[src/rtl/sram_dump_pkg.sv]
// Shared types and sizes for the byte-lane SRAM dump engine.
// Holds the bank geometry, the dump FSM state encoding and the lane byte bundle.
// Imported by the dump block and by anything that talks to its bank ports.
package sram_dump_pkg;

   localparam int SRAM_ADDR_W = 9;
   localparam int SRAM_LANES  = 4;

   typedef enum logic [2:0] {
      IDLE,
      READ,
      CAPT,
      SEND,
      DONE
   } dump_state_t;

   // One byte per bank, lane 0 in the low byte.
   typedef logic [SRAM_LANES-1:0][7:0] lane_bytes_t;

endpackage

[src/rtl/sram_dump.sv]
// Reads the byte-lane SRAM banks word by word and streams bytes out, lane 0 first.
// Latency: first out_valid two cycles after start; 4 bytes per 6 cycles with out_ready held high.
// Backpressure: out_data/out_valid hold while out_ready is low; no new bank read until the word is fully sent.
module sram_dump
   import sram_dump_pkg::*;
#(
   parameter int ADDR_W = SRAM_ADDR_W,
   parameter int LANES  = SRAM_LANES,
   parameter int CNT_W  = 10
) (
   input  logic                     clk,
   input  logic                     rst,
   input  logic                     start,
   input  logic [ADDR_W-1:0]        start_addr,
   input  logic [CNT_W-1:0]         word_cnt,
   input  logic                     abort,
   output logic                     busy,
   output logic                     done,
   output logic [LANES-1:0]         CEN,
   output logic [LANES-1:0]         GWEN,
   output logic [8*LANES-1:0]       WEN,
   output logic [ADDR_W*LANES-1:0]  A,
   output logic [8*LANES-1:0]       D,
   input  logic [8*LANES-1:0]       Q,
   output logic [7:0]               out_data,
   output logic                     out_valid,
   input  logic                     out_ready
);

   localparam int                LANE_W    = (LANES > 1) ? $clog2(LANES) : 1;
   localparam logic [LANE_W-1:0] LAST_LANE = LANE_W'(LANES - 1);

   dump_state_t            state_q;
   dump_state_t            state_d;
   logic [ADDR_W-1:0]      addr_q;
   logic [CNT_W-1:0]       rem_q;
   logic [LANE_W-1:0]      lane_q;
   logic [LANES-1:0][7:0]  buf_q;
   logic                   hs;
   logic                   word_sent;

   assign hs        = (state_q == SEND) && out_ready;
   assign word_sent = hs && (lane_q == LAST_LANE);

   // State register; async reset parks the engine in IDLE.
   always_ff @(posedge clk or posedge rst) begin
      if (rst) begin
         state_q <= IDLE;
      end else begin
         state_q <= state_d;
      end
   end

   // Next-state and handshake outputs; abort overrides every other transition.
   always_comb begin
      state_d   = state_q;
      busy      = (state_q != IDLE);
      done      = (state_q == DONE);
      out_valid = (state_q == SEND);
      out_data  = '0;
      case (state_q)
         IDLE: begin
            if (start) begin
               state_d = (word_cnt != '0) ? READ : DONE;
            end
         end
         READ: state_d = CAPT;
         CAPT: state_d = SEND;
         SEND: begin
            out_data = buf_q[lane_q];
            if (word_sent) begin
               state_d = (rem_q == CNT_W'(1)) ? DONE : READ;
            end
         end
         DONE:    state_d = IDLE;
         default: state_d = IDLE;
      endcase
      if (abort) begin
         state_d = IDLE;
      end
   end

   // Address, remaining-word count, lane pointer and captured word.
   always_ff @(posedge clk or posedge rst) begin
      if (rst) begin
         addr_q <= '0;
         rem_q  <= '0;
         lane_q <= '0;
         buf_q  <= '0;
      end else if (!abort) begin
         case (state_q)
            IDLE: begin
               if (start && (word_cnt != '0)) begin
                  addr_q <= start_addr;
                  rem_q  <= word_cnt;
               end
            end
            CAPT: begin
               buf_q  <= Q;
               lane_q <= '0;
            end
            SEND: begin
               if (hs) begin
                  if (lane_q != LAST_LANE) begin
                     lane_q <= lane_q + LANE_W'(1);
                  end else if (rem_q != CNT_W'(1)) begin
                     // Natural wrap of the address width gives 511+1 -> 0.
                     addr_q <= addr_q + ADDR_W'(1);
                     rem_q  <= rem_q - CNT_W'(1);
                  end
               end
            end
            default: ;
         endcase
      end
   end

   // Bank ports: every lane reads the same word in READ, idle and write-protected otherwise.
   always_comb begin
      CEN  = {LANES{state_q != READ}};
      GWEN = '1;
      WEN  = '1;
      D    = '0;
      A    = '0;
      for (int i = 0; i < LANES; i++) begin
         if (state_q == READ) begin
            A[i*ADDR_W +: ADDR_W] = addr_q;
         end
      end
   end

endmodule

[config.mk]
export PLATFORM = ihp-sg13g2
export DESIGN_NAME = sram_dump
export DESIGN_NICKNAME = d
export VERILOG_FILES = /design/src/rtl/sram_dump_pkg.sv /design/src/rtl/sram_dump.sv
export SDC_FILE = /design/constraint.sdc
export NUM_CORES = 1
export LEC_CHECK = 0
export BUFFER_PORTS_ARGS = -buffer_cell sg13g2_buf_2
export CAP_MARGIN = 20
export CORE_MARGIN = 20
export CORE_UTILIZATION = 40
export CTS_CLUSTER_SIZE = 7
export DETAILED_ROUTE_END_ITERATION = 10
export PLACE_DENSITY = 0.69
export SETUP_SLACK_MARGIN = 0.2
export SLEW_MARGIN = 20
export SYNTH_ARGS = -nofsm -noshare
export SYNTH_HDL_FRONTEND = slang
export SYNTH_SLANG_ARGS = --single-unit
[constraint.sdc]
create_clock -name clk -period 1.74 [get_ports clk]
set_input_delay 0.087 -clock clk [delete_from_list [all_inputs] [get_ports clk]]
set_output_delay 0.087 -clock clk [all_outputs]
set_load 0.05 [all_outputs]
==> results of run 1 <==
repair_timing:
action / 4_1_cts / 5_1_grt
hold buffers: 1 / 0
setup buffers: 0 / 0
setup endpoints to repair: 0 / 48
resized for setup: 0 / 3
endpoints found under the hold margin: 2 / 0
report_power, final:
part / internal, W / switching [W] / total [W]
registers: 0.00231 / 0.000201 / 0.00251
clock network: 0.000191 / 0.000260 / 0.000452
logic: 0.000579 / 0.000735 / 0.00131
routing by layer:
metal,vias up,track usage,part of all wire,wire length [microns]
Metal2,1195,0.161,0.51,6830
Metal5,-,0,0,0
Metal3,40,0.109,0.47,6370
Metal4,0,0.00120,0.024,321
Metal1,1405,-,-,-
how the worst max path moves through the flow:
stage / cells after the start / to / startpoint / slack [ns]
2_1_floorplan: 5 / A[13] / state_q[0]$_DFFE_PP0P_ / 0.06
3_3_place_gp: 7 / rem_q[4]$_DFFE_PP0P_ / lane_q[1]$_DFFE_PP0P_ / 0.37
3_5_place_dp: 7 / rem_q[4]$_DFFE_PP0P_ / lane_q[1]$_DFFE_PP0P_ / 0.32
4_1_cts: 4 / out_data[3] / lane_q[0]$_DFFE_PP0P_ / 0.24
5_1_grt: 7 / addr_q[6]$_DFFE_PP0P_ / lane_q[1]$_DFFE_PP0P_ / 0.21
6_report: 9 / rem_q[4]$_DFFE_PP0P_ / abort / 0.34
registers in the layout, summed over array words and instances (netlist names):
| name | count |
|---|---|
| lane_q | 2 |
| rem_q | 10 |
| addr_q | 9 |
| state_q | 3 |
| buf_q | 32 |
per-stage QoR:
| stage | util | instances | area [sq um] | hold slack, ns |
|---|---|---|---|---|
| 6_report | 0.473 | 487 | 7090 | 0.0442 |
| 4_1_cts | 0.472 | 487 | 7070 | 0.0312 |
| 5_1_grt | 0.473 | 487 | 7090 | 0.0117 |
| 3_3_place_gp | 0.462 | 477 | 6930 | 0.238 |
| 2_1_floorplan | - | 454 | 6640 | 0.143 |
| 3_5_place_dp | 0.462 | 477 | 6930 | 0.241 |
cell families (layout without fill, tap and decap cells):
logic type	count (synthesis)	count (layout)	synth area share
compound gates	53	53	0.0854
xor+xnor	1	1	0.00236
buf+inv	129	162	0.159
flops	56	56	0.445
mux	42	42	0.150
other cells	2	68	0.00236
simple gates	105	105	0.156
cell type report:
cell class	count	area [sq um]
fillers	885	7890
flip-flops and latches	56	2740
multi-input cells	201	2430
repair buffers	138	1210
tie cells	68	494
clock buffers	9	131
inverters	15	83.5
layout by cell type, fill, tap and decap left out:
master	instances
a21oi_1	27
dlygate4sd3_1	1
tiehi	36
and3_1	2
xnor2_1	1
and2_1	11
inv_2	1
o21ai_1	12
a22oi_1	6
mux2_1	34
nor4_1	3
nand4_1	4
mux4_1	8
nor2b_1	9
or4_1	3
nor3_1	6
a21o_1	5
nand2b_1	8
buf_1	29
nand2_1	16
inv_1	14
nand3b_1	5
a221oi_1	3
tielo	32
nor4_2	1
or3_1	2
buf_2	108
nand3_1	10
dfrbpq_1	56
or2_1	2
nor3_2	1
buf_4	9
nor2_1	22
==> run summary, run 1 <==
Worst flop-to-flop path endpoint: rem_q[4]$_DFFE_PP0P_
Critical path's most frequent cell: buf_2
Dpl ws: 0.316 ns
Grt total ovfl: 0
DRC Markers: 0
Drt total wl: 13.5 mm
Initial core utilization: 0.411
Seq/Total Area, Yosys: 0.445
H-Tree Depth: 3
CP Cell Sequence: dlygate4sd3_1 -> buf_2 -> nor2_1 -> nand4_1 -> a221oi_1 -> buf_2 -> buf_1 -> a21oi_1 -> a21o_1
R2R Setup Slk: 0.35 ns
Die area: 0.0269 sq mm
First-pass detailed-route iteration total: 4
DR vias: 2640
Clock sinks: 56
# Taps: 0
Outcome: complete, no violations
Clk slew on worst S/H paths: 0.05 ns
Std cell rows: 32
Starting DRT DRC Count: 127
CTS tree: done
Worst Skew: 0.00716 ns
Register bit total from synthesis: 56
Slew Viols, Final: 0
Slew at the pin with the worst max-slew slack: 0.309 ns
Largest net degree at the start of global routing: 9
Vias per inst: 5.42
DR WL/cell: 27.8 microns
WHS Path Cells: 2
Syn_area_per_cell: 15.9 sq um
Setup Viol. Count Final: 0
Pwr dens: 604 mW/mm^2
Crit-path max FO: 8
Yosys top cell area share: 0.445
VDD IR max: 5.03 mV
Pins over their fanout limit: 0
Mapped Cells: 388
Die H: 164 microns
Final ANT Viol Nets: 0
Slew margin rel.: 0.877
Buf/Inv on CP: 4
Ratio of cells with drive above 1 in the final layout: 0.246
IO Count: 175
Min cycle time layout: 1.40 ns
Hold EP: buf_q[18]$_DFFE_PP0P_
Total power: 0.00428 W
Clock Tree Root: buf_4
Area of the mapped netlist: 0.00616 sq mm
Worst Reg2Reg Path Length in Cells: 7
Post-synth top flop: dfrbpq_1
Synth unique cells: 32
Number of CTS-inserted buffers: 9
GR Util All Layers: 0.0664
Max Clk Rate: 713 MHz
Fin worst setup slack: 0.338 ns
Synth top cells by count: buf_1, dfrbpq_1, mux2_1
Final hold viol count: 0
Critical path data required time: 1.86 ns
Hold_sp: Q[18]
Crit-path max cell delay: 0.37 ns
Gpl congestion: 0.540
Synth warnings: 1
Dpl hpwl: 11.5 mm
Pleak: 530 nW
Number of global-route vias before repair: 2746
Count leader, synth: buf_1
Critical Path Start Type: primary input
Origin of the critical flop-to-flop path: lane_q[1]$_DFFE_PP0P_
Crit path capture type: flop
RSZ-0062 raised after global routing: false
P&R area growth vs syn: 15.0%
Crit-path slowest cell: dlygate4sd3_1
Clk Latency, worst-skew pair: 0.23 ns
Core footprint: 0.0150 sq mm
Crit path max-delay family: buffers and inverters
Fin crit share: 0.806
Clk buf depth: 2
Max-cap viol count: 0
Chip Width: 164 microns
Initial antenna violation count: 0
First-pass GRT wire length: 19.7 mm
N_diodes: 0
Crit path kind: primary input to flop
Nets: 545
Largest area contributor in the netlist: dfrbpq_1
Worst EP arrival: 1.53 ns
Min-Delay Path Class: primary input to flop
Fin Setup TNS: 0 ns
IO buf count: 106
Synth area leaders: dfrbpq_1, buf_1, mux2_1
(Power assumes the default switching activity.)
==> run 2, diff against run 1 <==
Clock period 1.74 ns to 1.4 ns, I/O delays scaled along.
==> run 2 against run 1 <==
Compared with the run above: core utilization up 9.0 points; global-route usage grew 0.063 points; sequential share of layout area fell by 6.0 points; die area did not move; worst setup slack got worse by 0.18 ns; wire length rose by 7.2%; critical path depth shrank 2; final cell count grew 9.4%; first-iteration DRC count down 3.9%.
==> run summary, run 2 (synthesis gave the netlist of run 1 again) <==
Outcome: complete, no violations
Dpl hpwl: 11.4 mm
Die area: 0.0269 sq mm
First-pass detailed-route iteration total: 4
Final hold viol count: 0
Post-Layout Cell Count: 533
Crit path capture type: flop
Slew margin rel.: 0.907
Vias per inst: 5.18
Die H: 164 microns
Std cell rows: 32
Hold EP: buf_q[9]$_DFFE_PP0P_
Slew Viols, Final: 0
Nets: 591
Slew at the pin with the worst max-slew slack: 0.234 ns
Placed Area: 0.00703 sq mm
Worst Skew: 0.00553 ns
Min-Delay Path Class: primary input to flop
Pwr dens: 687 mW/mm^2
Clk slew on worst S/H paths: 0.05 ns
Grt total ovfl: 0
Final instance area: 0.00843 sq mm
Origin of the critical flop-to-flop path: rem_q[7]$_DFFE_PP0P_
DR WL/cell: 27.2 microns
DRC Markers: 0
First-pass GRT wire length: 19.9 mm
Max Clk Rate: 806 MHz
Hold_sp: Q[9]
Critical Path Start Type: flop
Pleak: 476 nW
# Taps: 0
R2R Setup Slk: 0.16 ns
Fin Setup TNS: 0 ns
Fin crit share: 0.887
Drt total wl: 14.5 mm
Fillers: 825
VDD IR max: 6.16 mV
Initial core utilization: 0.411
Most common cell after layout, fill and taps aside: buf_2
Metal4 WL: 117 microns
Core footprint: 0.0150 sq mm
Combinational Power Share: 0.363
Clock sinks: 56
RSZ-0062 raised after global routing: true
Worst EP arrival: 1.37 ns
Clk Latency, worst-skew pair: 0.24 ns
Worst flop-to-flop path endpoint: rem_q[9]$_DFFE_PP0P_
Final ANT Viol Nets: 0
Number of CTS-inserted buffers: 9
N_diodes: 0
Initial antenna violation count: 0
Sw Ratio: 0.276
Crit-path max FO: 5
Max-cap viol count: 0
IO buf count: 106
Metal3 routed WL: 6.23 mm
Worst Reg2Reg Path Length in Cells: 7
Total instance count after detailed placement: 485
Setup Viol. Count Final: 0
Crit path launch: rem_q[7]$_DFFE_PP0P_
WL Metal2: 8.14 mm
Sequential fraction of design power: 0.539
H-Tree Depth: 3
IO Count: 175
P_int: 0.00419 W
Clock Tree Root: buf_4
DR vias: 2760
P&R area growth vs syn: 36.8%
CTS tree: done
Biggest register: buf_q
Ratio of cells with drive above 1 in the final layout: 0.362
Pins over their fanout limit: 0
Clk buf depth: 2
Critical path data required time: 1.53 ns
Total power: 0.00579 W
Crit path kind: flop to flop
GR Util All Layers: 0.0670
WHS Path Cells: 2
Starting DRT DRC Count: 122
Flip-flop count of the largest register after layout: 32
Min cycle time layout: 1.24 ns
Chip Width: 164 microns
Clk pwr share: 0.098
Most frequent cells in the layout: buf_2, dfrbpq_1, buf_8, buf_1, tiehi
Largest net degree at the start of global routing: 9
Hold slack: 0.0205 ns
Top Registers: buf_q: 32 flops, rem_q: 10 flops, addr_q: 9 flops
Switching pwr: 0.00160 W
Gpl congestion: 0.557
Number of global-route vias before repair: 2847
run 2: cell count changes in the layout (fill, tap and decap cells not counted), sizes merged:
cell and change:
buf +39, dlygate4sd3 +7
run 2: worst max-delay path: stages, from the launching register on:
cell and delay (ns):
dfrbpq_2 0.20, or4_1 0.23, nor4_2 0.17, a221oi_1 0.14
buf_4 0.14, buf_8 0.09, nor2b_2 0.08, or2_1 0.09
run 2: how the worst max path moves through the flow:
stage,endpoint,slack (ns),cells after the start
after floorplan,A[13],0.21,5
after global placement,rem_q[9]$_DFFE_PP0P_,0.11,7
after detailed placement,addr_q[8]$_DFFE_PP0P_,0.08,6
after CTS,out_data[1],0.15,5
after global routing,addr_q[2]$_DFFE_PP0P_,0.09,7
final,rem_q[9]$_DFFE_PP0P_,0.16,7
run 2: what timing repair did:
action,4_1_cts,5_1_grt
resized for setup,58,98
hold buffers,1,7
pin swaps,3,18
setup endpoints to repair,100,93
hold endpoints to repair,3,7
setup buffers,6,25
run 2: power by group through the flow:
stage | Sequential, W | Clock, W | Combinational [W]
after global placement | 0.00313 | 0 | 0.00164
after CTS | 0.00312 | 0.000588 | 0.00180
after global routing | 0.00317 | 0.000637 | 0.00222
final | 0.00312 | 0.000569 | 0.00210
after floorplan | 0.00306 | 0 | 0.00143
after detailed placement | 0.00315 | 0 | 0.00166
run 2: area by class of cell:
cell class	instances	area (sq um)	share of cell area
clock buffer	9	131	0.0155
inverter	15	88.9	0.0106
multi-input combinational	201	2580	0.306
sequential	56	2760	0.327
tie	68	494	0.0586
timing repair buffer	184	2380	0.282
run 2: routing by layer:
layer   GRT usage  share of wire  vias to the layer above
Metal5          0        0.00069                        -
Metal4          0         0.0081                        3
Metal3      0.107           0.43                       33
Metal2      0.168           0.56                     1222
Metal1          -              -                     1502
run 2: per-stage QoR:
step	util	setup slack [ns]
6_report	0.563	0.159
5_1_grt	0.563	0.0894
4_1_cts	0.501	0.150
3_5_place_dp	0.469	0.0828
3_3_place_gp	0.469	0.115
2_1_floorplan	-	0.208
==> run 3, diff against run 2 <==
Settings changed: GPL_TIMING_DRIVEN from default to 0, PLACE_DENSITY 0.69 to default, PLACE_DENSITY_LB_ADDON from default to 0.1.
==> run 3 against run 2 <==
Compared with the run above: largest cell class is now buffers; combinational power increased by 17%; global-route usage grew 1.1 points; critical path depth is 3 higher; largest power group unchanged; critical path type unchanged; sequential cell count is the same; worst setup slack worse by 0.098 ns; wire length up 14%; register-to-register slack lost 0.098 ns.
==> run summary, run 3 (synthesis gave the netlist of run 1 again) <==
Slew margin rel.: 0.872
Pleak: 429 nW
Min cycle time layout: 1.34 ns
Max-cap viol count: 0
Fin crit share: 0.957
Clk pwr share: 0.094
IO Count: 175
DR WL/cell: 26.3 microns
Critical path's most frequent cell: buf_4
VDD IR max: 8.45 mV
P&R area growth vs syn: 58.2%
Biggest register: buf_q
Metal3 routed WL: 6.80 mm
Initial core utilization: 0.411
Pwr dens: 630 mW/mm^2
Grt total ovfl: 0
Clock sinks: 56
Max Clk Rate: 747 MHz
Crit path kind: flop to flop
Chip Width: 164 microns
Gpl congestion: 0.526
N_diodes: 0
Final hold viol count: 0
Outcome: complete, no violations
Starting DRT DRC Count: 168
Fin worst setup slack: 0.0606 ns
Number of global-route vias before repair: 3119
Dpl hpwl: 12.6 mm
Slew at the pin with the worst max-slew slack: 0.322 ns
DR vias: 3115
Dpl ws: -0.454 ns
Fin Setup TNS: 0 ns
Ratio of cells with drive above 1 in the final layout: 0.355
Nets: 686
P_int: 0.00446 W
Std cell rows: 32
Hold slack: 0.0244 ns
Sw Ratio: 0.273
# Taps: 0
Min-Delay Path Class: primary input to flop
Number of CTS-inserted buffers: 9
Largest net degree at the start of global routing: 9
Crit path max-delay family: buffers and inverters
CTS tree: done
Crit-path slowest cell: dfrbpq_2
Crit-path max FO: 7
WL Metal2: 9.43 mm
Drt total wl: 16.5 mm
Slew Viols, Final: 0
Worst EP arrival: 1.46 ns
Final ANT Viol Nets: 0
IO buf count: 106
Flip-flop count of the largest register after layout: 32
Most frequent cells in the layout: buf_1, buf_2, buf_8
Die H: 164 microns
H-Tree Depth: 3
Buf/Inv on CP: 5
Critical path data required time: 1.52 ns
Crit path capture type: flop
Sequential fraction of design power: 0.507
Crit-path max cell delay: 0.20 ns
Metal4 WL: 302 microns
Die area: 0.0269 sq mm
CP Cell Sequence: buf_4 -> nor2_2 -> nand4_1 -> a221oi_1 -> buf_4 -> buf_8 -> buf_16 -> buf_2 -> a21oi_2 -> a21o_1
Clk slew on worst S/H paths: 0.05 ns
Clk Latency, worst-skew pair: 0.23 ns
Combinational Power Share: 0.398
Worst Skew: 0.00794 ns
RSZ-0062 raised after global routing: true
Vias per inst: 4.96
First-pass detailed-route iteration total: 4
Setup Viol. Count Final: 0
Top Registers: buf_q: 32 flops, rem_q: 10 flops, addr_q: 9 flops
GR Util All Layers: 0.0778
Pins over their fanout limit: 0
Switching pwr: 0.00168 W
Most common cell after layout, fill and taps aside: buf_1
First-pass GRT wire length: 23.1 mm
Clk buf depth: 2
Critical Path Start Type: flop
Clock Tree Root: buf_4
Initial antenna violation count: 0
Core footprint: 0.0150 sq mm
DRC Markers: 0
[run 3: area by class of cell]
type	instances	area [sq um]
inverters	15	111
plain buffers	114	1120
flip-flops and latches	56	2760
clock buffers	9	131
multi-input cells	201	2520
fillers	737	5230
tie cells	68	494
repair buffers	165	2610
[run 3: routing by layer]
layer | GRT usage | share of wire | up-vias
Metal1 | - | - | 1695
Metal2 | 0.201 | 0.57 | 1363
Metal3 | 0.120 | 0.41 | 57
Metal4 | 0 | 0.018 | 0
Metal5 | 0 | 0 | -
[run 3: repair_timing]
| action | in CTS | in global routing |
|---|---|---|
| setup buffers | 27 | 6 |
| setup endpoints to repair | 94 | 86 |
| pin swaps | 10 | 9 |
| hold buffers | 1 | 1 |
| endpoints found under the hold margin | 3 | 1 |
| gates resized for setup | 134 | 85 |
[run 3: path summary, 6_finish.rpt]
check / from / slack, ns / end / cells after the start
max: state_q[2]$_DFFE_PP0P_ / 0.06 / rem_q[7]$_DFFE_PP0P_ / 10
min: Q[24] / 0.02 / buf_q[24]$_DFFE_PP0P_ / 2
max reg2reg: state_q[2]$_DFFE_PP0P_ / 0.06 / rem_q[7]$_DFFE_PP0P_ / 10
min reg2reg: addr_q[7]$_DFFE_PP0P_ / 0.31 / addr_q[7]$_DFFE_PP0P_ / 2
max in group asynchronous: rst / 0.42 / buf_q[5]$_DFFE_PP0P_ / 6
min in group asynchronous: rst / 0.21 / addr_q[7]$_DFFE_PP0P_ / 3
[run 3: metrics by stage]
step / util / total power, W / std cells / area (sq um)
after floorplan: - / 0.00449 / 454 / 6690
after global placement: 0.511 / 0.00487 / 560 / 7650
after detailed placement: 0.522 / 0.00493 / 584 / 7830
after CTS: 0.600 / 0.00586 / 621 / 8990
after global routing: 0.651 / 0.00638 / 628 / 9750
final: 0.651 / 0.00614 / 628 / 9750
[run 3: power groups by stage]
stage | clock (W) | sequential, W | combinational (W)
after floorplan | 0 | 0.00306 | 0.00143
after global placement | 0 | 0.00314 | 0.00173
after detailed placement | 0 | 0.00315 | 0.00178
after CTS | 0.000602 | 0.00311 | 0.00214
after global routing | 0.000642 | 0.00316 | 0.00257
final | 0.000580 | 0.00311 | 0.00245
